$ cat config.mk
export PLATFORM = ihp-sg13g2
export DESIGN_NAME = edge_cmd_tx_flat
export DESIGN_NICKNAME = d
export VERILOG_FILES = /design/src/rtl/edge_cmd_tx_if.sv /design/src/rtl/edge_cmd_tx.sv /design/src/flat_wrapper.sv
export SDC_FILE = /design/constraint.sdc
export NUM_CORES = 1
export LEC_CHECK = 0
export BUFFER_PORTS_ARGS = -buffer_cell sg13g2_buf_2
export CAP_MARGIN = 20
export CORE_AREA = 18 18 88 91
export DETAILED_ROUTE_END_ITERATION = 7
export DIE_AREA = 0 0 106 109
export PLACE_DENSITY = 0.57
export SYNTH_ARGS = -nofsm -noshare
export SYNTH_HDL_FRONTEND = slang
export SYNTH_SLANG_ARGS = --single-unit
$ cat constraint.sdc
create_clock -name CLK_IN -period 1.5 [get_ports CLK_IN]
set_input_delay 0.15 -clock CLK_IN [delete_from_list [all_inputs] [get_ports CLK_IN]]
set_output_delay 0.15 -clock CLK_IN [all_outputs]
set_load 0.01 [all_outputs]
$ cat src/rtl/edge_cmd_tx_if.sv
// Target-state request channel into edge_cmd_tx. It uses a valid/ready handshake.
interface edge_cmd_tx_if;
  logic       tgt_valid;
  logic [1:0] tgt_state;
  logic       tgt_ready;

  modport master (
    output tgt_valid,
    output tgt_state,
    input  tgt_ready
  );

  modport slave (
    input  tgt_valid,
    input  tgt_state,
    output tgt_ready
  );
endinterface

$ cat src/rtl/edge_cmd_tx.sv
// Edge-count transmitter: emits n=(target-shadow) mod 3 rising pulses on DATA_OUT, then a quiet gap.
// Latency is 1 cycle from acceptance to the first rise. tgt_ready is low from acceptance until the gap ends.
module edge_cmd_tx #(
  parameter int PULSE_HIGH = 4,
  parameter int PULSE_LOW  = 4,
  parameter int GAP        = 16
) (
  input  logic         CLK_IN,
  input  logic         rst,
  edge_cmd_tx_if.slave tgt,
  output logic         DATA_OUT,
  output logic         busy,
  output logic [1:0]   shadow_state,
  output logic         err
);

  localparam int MAX_HL  = (PULSE_HIGH > PULSE_LOW) ? PULSE_HIGH : PULSE_LOW;
  localparam int MAX_PH  = (MAX_HL > GAP) ? MAX_HL : GAP;
  localparam int CW      = (MAX_PH > 1) ? $clog2(MAX_PH) : 1;

  localparam logic [CW-1:0] HIGH_LOAD = CW'(PULSE_HIGH - 1);
  localparam logic [CW-1:0] LOW_LOAD  = CW'(PULSE_LOW - 1);
  localparam logic [CW-1:0] GAP_LOAD  = CW'(GAP - 1);

  typedef enum logic [1:0] {
    S_IDLE = 2'd0,
    S_HIGH = 2'd1,
    S_LOW  = 2'd2,
    S_GAP  = 2'd3
  } state_t;

  state_t        state;
  logic [CW-1:0] phase_cnt;
  logic [1:0]    remaining;
  logic          ready_q;

  logic          accept;
  logic          illegal;
  logic [1:0]    n_edges;
  logic [1:0]    shadow_inc;
  logic [1:0]    rem_dec;

  assign tgt.tgt_ready = ready_q;
  assign accept        = tgt.tgt_valid && ready_q;
  assign illegal       = (tgt.tgt_state == 2'd3);
  assign rem_dec       = remaining - 2'd1;

  // Shadow only ever holds 0..2, so a 2-bit difference plus 3 on underflow gives the mod-3 distance.
  always_comb begin
    n_edges    = 2'd0;
    shadow_inc = 2'd0;
    if (tgt.tgt_state >= shadow_state) begin
      n_edges = tgt.tgt_state - shadow_state;
    end else begin
      n_edges = tgt.tgt_state - shadow_state + 2'd3;
    end
    if (shadow_state != 2'd2) begin
      shadow_inc = shadow_state + 2'd1;
    end
  end

  always_ff @(posedge CLK_IN) begin
    if (rst) begin
      state        <= S_IDLE;
      phase_cnt    <= '0;
      remaining    <= 2'd0;
      ready_q      <= 1'b1;
      busy         <= 1'b0;
      DATA_OUT     <= 1'b0;
      shadow_state <= 2'd0;
      err          <= 1'b0;
    end else begin
      err <= 1'b0;
      case (state)
        S_IDLE: begin
          if (accept) begin
            if (illegal) begin
              err <= 1'b1;
            end else if (n_edges != 2'd0) begin
              // The shadow advances together with the rise the remote FSM will see.
              state        <= S_HIGH;
              phase_cnt    <= HIGH_LOAD;
              remaining    <= n_edges;
              DATA_OUT     <= 1'b1;
              shadow_state <= shadow_inc;
              ready_q      <= 1'b0;
              busy         <= 1'b1;
            end
          end
        end

        S_HIGH: begin
          if (phase_cnt == '0) begin
            state     <= S_LOW;
            phase_cnt <= LOW_LOAD;
            DATA_OUT  <= 1'b0;
          end else begin
            phase_cnt <= phase_cnt - CW'(1);
          end
        end

        S_LOW: begin
          if (phase_cnt == '0) begin
            remaining <= rem_dec;
            if (rem_dec != 2'd0) begin
              state        <= S_HIGH;
              phase_cnt    <= HIGH_LOAD;
              DATA_OUT     <= 1'b1;
              shadow_state <= shadow_inc;
            end else begin
              state     <= S_GAP;
              phase_cnt <= GAP_LOAD;
            end
          end else begin
            phase_cnt <= phase_cnt - CW'(1);
          end
        end

        S_GAP: begin
          if (phase_cnt == '0) begin
            state   <= S_IDLE;
            ready_q <= 1'b1;
            busy    <= 1'b0;
          end else begin
            phase_cnt <= phase_cnt - CW'(1);
          end
        end

        default: begin
          state <= S_IDLE;
        end
      endcase
    end
  end

endmodule

$ cat src/flat_wrapper.sv
// flat-port wrapper written by rule: the top's interface ports become plain ports
module edge_cmd_tx_flat 
#(
  parameter int PULSE_HIGH = 4,
  parameter int PULSE_LOW  = 4,
  parameter int GAP        = 16
)
  (CLK_IN, rst, DATA_OUT, busy, shadow_state, err, tgt_tgt_valid, tgt_tgt_state, tgt_tgt_ready);
  edge_cmd_tx_if tgt_i ();
  input  logic CLK_IN;
  input  logic rst;
  output logic DATA_OUT;
  output logic busy;
  output logic [1:0] shadow_state;
  output logic err;
  input wire logic [$bits(tgt_i.tgt_valid)-1:0] tgt_tgt_valid;
  input wire logic [$bits(tgt_i.tgt_state)-1:0] tgt_tgt_state;
  output wire logic [$bits(tgt_i.tgt_ready)-1:0] tgt_tgt_ready;
  assign tgt_i.tgt_valid = tgt_tgt_valid;
  assign tgt_i.tgt_state = tgt_tgt_state;
  assign tgt_tgt_ready = tgt_i.tgt_ready;
  edge_cmd_tx #(.PULSE_HIGH(PULSE_HIGH), .PULSE_LOW(PULSE_LOW), .GAP(GAP)) u_core (.CLK_IN(CLK_IN), .rst(rst), .tgt(tgt_i), .DATA_OUT(DATA_OUT), .busy(busy), .shadow_state(shadow_state), .err(err));
endmodule
==> results of run 1 <==
## cells in the final DEF (no fill, tap or decap)
cell type	count
dfrbpq_1	14
nor2b_2	1
buf_4	3
and4_2	1
nor3_1	3
tiehi	14
or3_1	1
a22oi_1	3
nor2_1	3
or2_1	4
nand3_1	1
mux2_1	2
nand2b_1	3
xnor2_1	1
and2_1	5
buf_1	6
buf_2	10
nor4_1	1
nor4_2	1
or4_1	2
a21oi_1	11
nand3b_1	5
a221oi_1	6
inv_1	4
nand2_1	10
nor2b_1	9
xor2_1	1
o21ai_1	9
## report_power, final
group	switching, W	internal (W)
Clock	0.0000744	0.0000738
Combinational	0.000146	0.000125
Sequential	0.0000419	0.000578
## kinds of logic after synthesis
kind of cell | synth area share
AND/OR/NAND/NOR | 0.299
AO/OA/AOI/OAI | 0.185
flip-flops | 0.420
buffers and inverters | 0.0512
XOR/XNOR | 0.0178
multiplexers | 0.0222
other | 0.00445
## metal layers
layer / GRT usage / vias up
Metal5: 0 / -
Metal3: 0.0500 / 12
Metal4: 0 / 0
Metal1: - / 434
Metal2: 0.101 / 356
## worst max-delay path, stage by stage (launching register included)
cell      delay, ns
dfrbpq_1       0.25
buf_1          0.12
nor2b_1        0.05
a221oi_1       0.23
a22oi_1        0.21
mux2_1         0.17
nor2b_1        0.08
## registers in the layout (all words and copies together) (netlist names)
signal / flops
u_core.tgt.tgt_ready: 1
u_core.state: 2
u_core.shadow_state: 2
u_core.remaining: 2
u_core.err: 1
u_core.phase_cnt: 4
u_core.DATA_OUT: 1
u_core.busy: 1
## metrics by stage
| step | hold WS, ns | setup slack [ns] | power (W) |
|---|---|---|---|
| 2_1_floorplan | 0.211 | 0.405 | 0.000827 |
| 3_3_place_gp | 0.299 | 0.336 | 0.000890 |
| 3_5_place_dp | 0.303 | 0.319 | 0.000896 |
| 4_1_cts | 0.112 | 0.290 | 0.00105 |
| 5_1_grt | 0.106 | 0.152 | 0.00111 |
| 6_report | 0.115 | 0.273 | 0.00104 |
## how the worst max path moves through the flow
stage	from	endpoint	slack (ns)	depth (start not counted)
after floorplan	u_core.shadow_state[0]$_SDFFE_PP0P_	u_core.shadow_state[1]$_SDFFE_PP0P_	0.41	5
after global placement	u_core.shadow_state[0]$_SDFFE_PP0P_	u_core.shadow_state[1]$_SDFFE_PP0P_	0.34	5
after detailed placement	u_core.shadow_state[0]$_SDFFE_PP0P_	u_core.shadow_state[1]$_SDFFE_PP0P_	0.32	6
after CTS	u_core.shadow_state[0]$_SDFFE_PP0P_	u_core.shadow_state[1]$_SDFFE_PP0P_	0.29	6
after global routing	u_core.shadow_state[0]$_SDFFE_PP0P_	u_core.remaining[0]$_SDFFE_PP0P_	0.15	6
final	u_core.shadow_state[0]$_SDFFE_PP0P_	u_core.shadow_state[1]$_SDFFE_PP0P_	0.27	6
## layout make-up
cell class	instances	area (µm²)	area share
timing repair buffer	16	134	0.0729
inverter	4	21.8	0.0118
clock buffer	3	43.5	0.0236
sequential	14	686	0.372
multi-input combinational	83	855	0.464
tie	14	102	0.0552
==> results.cfg, run 1 <==
[pwr]
p_leak_nw = 202
ir_drop_mv = 4.50
powerDensity_mw_per_mm2 = 564

[routing]
wl_metal3_um = 1130
drt-total-wl_um = 2820
post_drt_wl_per_cell_um = 21.0
maxUsedRoutingLayer = Metal4
drc = 0
dr.pass1.iters = 4
drt_iter0_drc = 60
wirelength_metal2_um = 1640
vias_per_cell = 5.99
final_antenna_net_count = 0
vias = 802
wl_metal4_um = 41

[finish]
final_cells = 134
num-nets-final = 141
area_growth_pct = 12.9
final_util = 0.368
drive_gt1_frac = 0.119
fillers = 330
finalInstanceArea_mm2 = 0.00184
antennaDiodeCount = 0

[timing]
final-hold-violation-count = 0
slew_headroom = 0.913
setup_viol = 0
fin_crit_ns = 1.23
finalMaxSlewViolations = 0
rsz0062_at_grt = false
fmax_ghz = 0.815
drv_fanout = 0
finClkSkew_ns = 0.000149
post-route-period-util = 0.818
setup_tns_ns = 0
tightest_slew_ns = 0.217

[setup_path]
worst-setup-path-type = reg -> reg
crit_fanout = 8
crit_arrival_ns = 1.28
end_kind = flip-flop
required_ns = 1.55
startpoint_type = flip-flop
worst-r2r-cell-count = 6
r2r_start = u_core.shadow_state[0]$_SDFFE_PP0P_
reg2reg_slack_ns = 0.27
r2r_end = u_core.shadow_state[1]$_SDFFE_PP0P_

[clocking]
cts.path.max_buffers = 2
cts_resized = 0
cts.reportedPaths.clkPinSlew_ns = 0.05
htreeDepth = 1
cts_root_buffer = buf_4
clock_latency_ns = 0.17
holdBufCountCts = 0
clock-sinks = 14
cts_setup_buffers = 0
cts_tree = done
numCtsBuffers = 3

[placed_design]
gp_congestion = 0.445
dp_cells = 131
placed_cell_area_mm2 = 0.00180
port_buffers = 10
dp_hpwl_um = 2280

[yosys]
yosys_warnings = 1
ys_seq_elements = 14
avgSynthCellArea_um2 = 15.2
synthCells = 107
synth_top_area_cell = dfrbpq_1
netlist-cell-type-count = 29
ys_top_cells_by_area = dfrbpq_1 42%, a21oi_1 6.1%, a221oi_1 5.3%
dominantRegCellSynth = dfrbpq_1
seq_area_frac_synth = 0.420
netlist_area_mm2 = 0.00163
synth.most_common_cell = dfrbpq_1
yosys-top-cells-count = 14 x dfrbpq_1, 11 x a21oi_1, 10 x nand2_1
yosysTopAreaCellShare = 0.420

[hold_path]
hold_end = u_core.remaining[1]$_SDFFE_PP0P_
worstHoldStart = rst
hp-class = in -> reg
min_path_cells = 2

[global_routing]
grtUsageTotal = 0.0365
antenna_found_initial = 0
grt_pass1_wl_um = 4850
overflow = 0
grt_pass1_vias = 817
grt_max_degree = 9

[floorplan]
die_h_um = 109
die_area_mm2 = 0.0116
die_w_um = 106
rows = 19
ios = 11
taps = 0
start_util = 0.326
core_area_mm2 = 0.00500

[run]
max-cap-violations = 0

[status]
outcome = finished, final reports clean
Note: power is estimated with default switching activity, not from simulation.
==> inputs of run 2 (changes only) <==
--- a/config.mk
+++ b/config.mk
@@ -5,12 +5,13 @@
 export SDC_FILE = /design/constraint.sdc
 export NUM_CORES = 1
 export LEC_CHECK = 0
+export ABC_AREA = 1
 export BUFFER_PORTS_ARGS = -buffer_cell sg13g2_buf_2
 export CAP_MARGIN = 20
-export CORE_AREA = 18 18 88 91
+export CORE_AREA = 18 18 86 89
 export DETAILED_ROUTE_END_ITERATION = 7
-export DIE_AREA = 0 0 106 109
-export PLACE_DENSITY = 0.57
+export DIE_AREA = 0 0 104 107
+export PLACE_DENSITY = 0.58
 export SYNTH_ARGS = -nofsm -noshare
 export SYNTH_HDL_FRONTEND = slang
 export SYNTH_SLANG_ARGS = --single-unit
==> constraint.sdc (replaced) <==
create_clock -name CLK_IN -period 1.2 [get_ports CLK_IN]
set_input_delay 0.12 -clock CLK_IN [delete_from_list [all_inputs] [get_ports CLK_IN]]
set_output_delay 0.12 -clock CLK_IN [all_outputs]
set_load 0.01 [all_outputs]
==> run 2 against run 1 <==
Effect of this change: global-route usage about the same; flip-flop and latch count unchanged; cell area down 0.59%; wire length down 6.4%; non-clock buffer count up 2; utilization up 2.9 points; hold slack about the same; largest cell class unchanged; largest power group unchanged; highest routed layer unchanged.
==> results.cfg, run 2 <==
[setup_path]
required_ns = 1.27
end_kind = flip-flop
path_cells = xor2_1 -> nand2b_1 -> nand2_2 -> nand2_2 -> nand3_1 -> nand2_2 -> nand2_2 -> nand2_1 -> nor2b_2
cpPeakStageDelay_ns = 0.22
startpoint_type = flip-flop
crit_fanout = 6
path_common_cell = nand2_2
crit_arrival_ns = 1.19
worst-setup-path-type = reg -> reg
cpMaxStageDelayCell = dfrbpq_2

[timing]
drv_fanout = 0
final-hold-violation-count = 0
fin_crit_ns = 1.12
tightest_slew_ns = 0.186
hold_ws_ns = 0.115
setup_viol = 0
finalMaxSlewViolations = 0
post-route-period-util = 0.937
finClkSkew_ns = 0.00381
slew_headroom = 0.926
fmax_ghz = 0.889

[routing]
drt-total-wl_um = 2640
maxUsedRoutingLayer = Metal4
dr.pass1.iters = 4
wl_metal3_um = 1060
final_antenna_net_count = 0
drt_iter0_drc = 56
vias_per_cell = 5.32
post_drt_wl_per_cell_um = 17.3
wl_metal4_um = 81
vias = 808
drc = 0
wirelength_metal2_um = 1490

[finish]
largest_register_ff_count = 4
num-nets-final = 159
most-common-layout-cells = 29 x nand2_1, 14 x a21oi_1, 14 x tiehi
fillers = 305
final_cells = 152
top_register = u_core.phase_cnt
antennaDiodeCount = 0
area_growth_pct = 17.7
layout.cells.most_common = nand2_1
drive_gt1_frac = 0.204

[placed_design]
dp_hpwl_um = 2080
port_buffers = 10
dp_cells = 146
gp_congestion = 0.436

[floorplan]
taps = 0
die_w_um = 104
core_area_mm2 = 0.00460
ios = 11
die_area_mm2 = 0.0111
rows = 18
start_util = 0.338
die_h_um = 107

[global_routing]
grt_pass1_wl_um = 4360
grt_pass1_vias = 782
grt_max_degree = 9
antenna_found_initial = 0
grtUsageTotal = 0.0365
overflow = 0

[pwr]
ir_drop_mv = 6.38
p_leak_nw = 178
powerDensity_mw_per_mm2 = 1030
finalPower_w = 0.00188

[clocking]
cts.path.max_buffers = 2
cts_root_buffer = buf_2
clock_latency_ns = 0.18
holdBufCountCts = 0
htreeDepth = 1
clock-sinks = 14
cts.reportedPaths.clkPinSlew_ns = 0.08
numCtsBuffers = 3
cts_tree = done

[status]
outcome = finished, final reports clean

[yosys]
synth_top_area_cell = dfrbpq_1
ys_seq_elements = 14
yosys-top-cells-count = 29 x nand2_1, 14 x a21oi_1, 14 x dfrbpq_1
netlist-cell-type-count = 20
seq_area_frac_synth = 0.441
avgSynthCellArea_um2 = 13.1
ys_top_cells_by_area = dfrbpq_1 44%, nand2_1 14%, a21oi_1 8.2%
yosys_warnings = 1
yosysTopAreaCellShare = 0.441
synth.most_common_cell = nand2_1
synthCells = 119
netlist_area_mm2 = 0.00155
dominantRegCellSynth = dfrbpq_1

[hold_path]
hp-class = in -> reg

[run]
max-cap-violations = 0
==> run 2: cell types whose count changed after synthesis, moves of 4 or more <==
cell / delta
nor2b_1: -8
nand2_2: +7
nor2_1: +9
a221oi_1: -6
or2_1: -4
o21ai_1: -5
nand3b_1: -5
nand3_1: +6
inv_1: +8
nand2_1: +19
and2_1: -5
==> run 2: through the flow <==
stage	TNS, ns	setup slack [ns]	utilization	area [µm²]
2_1_floorplan	0	0.0970	-	1650
3_3_place_gp	0	0.124	0.384	1770
3_5_place_dp	0	0.0514	0.384	1770
4_1_cts	0	0.0173	0.390	1800
5_1_grt	-0.0102	-0.00843	0.398	1830
6_report	0	0.0756	0.398	1830
==> run 2: layout make-up <==
cell class | count | area, µm² | area share
multi-input combinational | 89 | 780 | 0.426
sequential | 14 | 691 | 0.378
timing repair buffer | 18 | 149 | 0.0813
inverter | 14 | 81.6 | 0.0446
tie | 14 | 102 | 0.0555
clock buffer | 3 | 27.2 | 0.0149
==> run 2: layer usage <==
metal   up-vias  track usage
Metal5        -            0
Metal4        0            0
Metal3       15       0.0497
Metal2      350        0.105
Metal1      443            -
==> run 2: worst max-delay path: cells and delay by family, from the launching register on <==
kind | cells | cell delay [ns]
xor+xnor | 1 | 0.13
simple gates | 8 | 0.66
flops | 1 | 0.22
==> run 2: logic make-up (layout without fill, tap and decap cells) <==
logic type	Yosys count	after routing	share of synthesized area
buffers and inverters	15	35	0.0560
other	1	14	0.00467
flip-flops	14	14	0.441
AO/OA/AOI/OAI	18	18	0.105
AND/OR/NAND/NOR	69	69	0.375
XOR/XNOR	2	2	0.0187
==> run 2: worst paths after layout <==
path	start	endpoint	slack (ns)	cells after the start
setup / recovery	u_core.shadow_state[0]$_SDFFE_PP0P_	u_core.shadow_state[1]$_SDFFE_PP0P_	0.08	9
hold / removal	tgt_tgt_valid	u_core.err$_SDFF_PP0_	0.11	3
setup reg to reg	u_core.shadow_state[0]$_SDFFE_PP0P_	u_core.shadow_state[1]$_SDFFE_PP0P_	0.08	9
hold reg to reg	u_core.DATA_OUT$_SDFFE_PP0P_	u_core.DATA_OUT$_SDFFE_PP0P_	0.32	2
==> run 2: where the power goes <==
| part | switching, W | internal [W] | total (W) |
|---|---|---|---|
| sequential | 0.0000837 | 0.000858 | 0.000942 |
| combinational | 0.000461 | 0.000335 | 0.000795 |
| clock | 0.0000947 | 0.0000506 | 0.000145 |
| total | 0.000639 | 0.00124 | 0.00188 |
==> run 2: what timing repair did <==
item                                    CTS  global route
endpoints found under the setup margin    0            10
setup buffers                             0             3
resized for setup                         0             5
hold endpoints to repair                  0             0
==> inputs of run 3 (changes only) <==
--- a/config.mk
+++ b/config.mk
@@ -11,7 +11,7 @@
 export CORE_AREA = 18 18 86 89
 export DETAILED_ROUTE_END_ITERATION = 7
 export DIE_AREA = 0 0 104 107
-export PLACE_DENSITY = 0.58
+export SLEW_MARGIN = 20
 export SYNTH_ARGS = -nofsm -noshare
 export SYNTH_HDL_FRONTEND = slang
 export SYNTH_SLANG_ARGS = --single-unit
==> constraint.sdc (replaced) <==
create_clock -name CLK_IN -period 1.3 [get_ports CLK_IN]
set_input_delay 0.13 -clock CLK_IN [delete_from_list [all_inputs] [get_ports CLK_IN]]
set_output_delay 0.13 -clock CLK_IN [all_outputs]
set_load 0.01 [all_outputs]
==> run 3 against run 2 <==
Effect of this change: utilization fell by 0.91 points; clock skew increased by 0.0042 ns; wire length decreased by 5.9%; count of clock-buffer cells in the layout unchanged; first-iteration DRC count shrank 68%; clock power down 6%; hold slack better by 0.0091 ns; largest cell class unchanged; largest power group unchanged.
==> results.cfg, run 3 (synthesized netlist as in run 2, its figures left out) <==
[routing]
vias_per_cell = 5.23
dr.pass1.iters = 4
drc = 0
drt_iter0_drc = 18
post_drt_wl_per_cell_um = 16.9
vias = 769
final_antenna_net_count = 0
drt-total-wl_um = 2480

[setup_path]
end_kind = flip-flop
startpoint_type = flip-flop
worst-r2r-cell-count = 12
r2r_start = u_core.shadow_state[1]$_SDFFE_PP0P_
worst-setup-path-type = reg -> reg
crit_arrival_ns = 1.22
crit_fanout = 5
required_ns = 1.37
reg2reg_slack_ns = 0.15
worstSetupStartpoint = u_core.shadow_state[1]$_SDFFE_PP0P_
r2r_end = u_core.state[1]$_SDFFE_PP0P_

[timing]
rsz0062_at_grt = false
finClkSkew_ns = 0.00806
drv_fanout = 0
finalMaxSlewViolations = 0
setup_tns_ns = 0
fin_crit_ns = 1.15
final-hold-violation-count = 0
setup_viol = 0
tightest_slew_ns = 0.235
post-route-period-util = 0.885
slew_headroom = 0.906
fmax_ghz = 0.869

[run]
max-cap-violations = 0

[pwr]
pwr-share-comb = 0.407
ir_drop_mv = 6.61
clockPowerShare = 0.080
p_int_w = 0.00113
seqPwrFrac = 0.513
powerDensity_mw_per_mm2 = 946
p_leak_nw = 178
swShare = 0.335
power_switching_w = 0.000567

[finish]
fillers = 317
most-common-layout-cells = 29 x nand2_1, 14 x a21oi_1, 14 x buf_2, 14 x tiehi
top_register = u_core.phase_cnt
finalInstanceArea_mm2 = 0.00179
layout.cells.most_common = nand2_1
area_growth_pct = 15.1
final_cells = 147
num-nets-final = 154
largest_register_ff_count = 4
drive_gt1_frac = 0.204
antennaDiodeCount = 0

[clocking]
htreeDepth = 1
holdBufCountCts = 0
clock_latency_ns = 0.18
cts_tree = done
cts.path.max_buffers = 2
clock-sinks = 14
numCtsBuffers = 3
cts_root_buffer = buf_2
cts.reportedPaths.clkPinSlew_ns = 0.09

[hold_path]
hp-class = in -> reg
hold_end = u_core.err$_SDFF_PP0_
min_path_cells = 3
worstHoldStart = tgt_tgt_valid

[global_routing]
grtUsageTotal = 0.0361
antenna_found_initial = 0
overflow = 0
grt_max_degree = 9
grt_pass1_wl_um = 4360
grt_pass1_vias = 772

[placed_design]
gp_congestion = 0.436
dp_cells = 143
port_buffers = 10
dp_hpwl_um = 2020
placed_cell_area_mm2 = 0.00175

[floorplan]
die_w_um = 104
ios = 11
start_util = 0.338
rows = 18
die_area_mm2 = 0.0111
core_area_mm2 = 0.00460
taps = 0
die_h_um = 107

[status]
outcome = finished, final reports clean
==> run 3: worst max-delay path by stage <==
| stage | end | slack (ns) | cells past startpoint |
|---|---|---|---|
| global placement | u_core.state[1]$_SDFFE_PP0P_ | 0.15 | 10 |
| floorplan | u_core.shadow_state[1]$_SDFFE_PP0P_ | 0.20 | 9 |
| detailed placement | u_core.state[1]$_SDFFE_PP0P_ | 0.11 | 10 |
| global route | u_core.state[1]$_SDFFE_PP0P_ | 0.01 | 11 |
| finish | u_core.state[1]$_SDFFE_PP0P_ | 0.15 | 12 |
| CTS | u_core.state[1]$_SDFFE_PP0P_ | 0.08 | 10 |
==> run 3: metrics by stage <==
step	hold slack (ns)	setup slack, ns	util	total power (W)
floorplan	0.221	0.197	-	0.00138
global placement	0.298	0.154	0.379	0.00154
detailed placement	0.295	0.114	0.379	0.00156
CTS	0.109	0.0794	0.385	0.00168
global route	0.111	0.0113	0.388	0.00184
finish	0.124	0.149	0.388	0.00169
==> run 3: layout make-up <==
cell class	instances	area [µm²]	area share
Timing Repair Buffer	13	114	0.0639
Inverter	14	81.6	0.0456
Sequential cell	14	689	0.385
Clock buffer	3	27.2	0.0152
Tie cell	14	102	0.0568
Multi-Input combinational cell	89	775	0.433
==> run 3: power by group through the flow <==
| stage | clock network, W | logic [W] | registers [W] |
|---|---|---|---|
| 4_1_cts | 0.000142 | 0.000673 | 0.000870 |
| 6_report | 0.000136 | 0.000688 | 0.000869 |
| 2_1_floorplan | 0 | 0.000501 | 0.000882 |
| 3_5_place_dp | 0 | 0.000670 | 0.000885 |
| 3_3_place_gp | 0 | 0.000656 | 0.000884 |
| 5_1_grt | 0.000162 | 0.000798 | 0.000882 |
==> run 3: timing repair <==
action,4_1_cts,5_1_grt
resized for setup,0,4
endpoints found under the setup margin,0,3
setup buffers,0,1
==> run 3: layer usage <==
layer | vias to the layer above | global-route usage | wire, µm
Metal4 | 0 | 0 | 55
Metal5 | - | 0 | 0
Metal2 | 328 | 0.101 | 1390
Metal3 | 10 | 0.0513 | 1040
Metal1 | 431 | - | -
==> run 3: critical path, stage by stage, from the launching register on <==
cell and delay (ns):
dfrbpq_2 0.22, inv_2 0.05, nor2_1 0.06, nand2_1 0.07, nand3_1 0.06, nand2_2 0.07, nand2_2 0.05, nand3_1 0.11
buf_2 0.13, o21ai_1 0.07, nand2_1 0.07, nand2_1 0.04, nor2_1 0.03
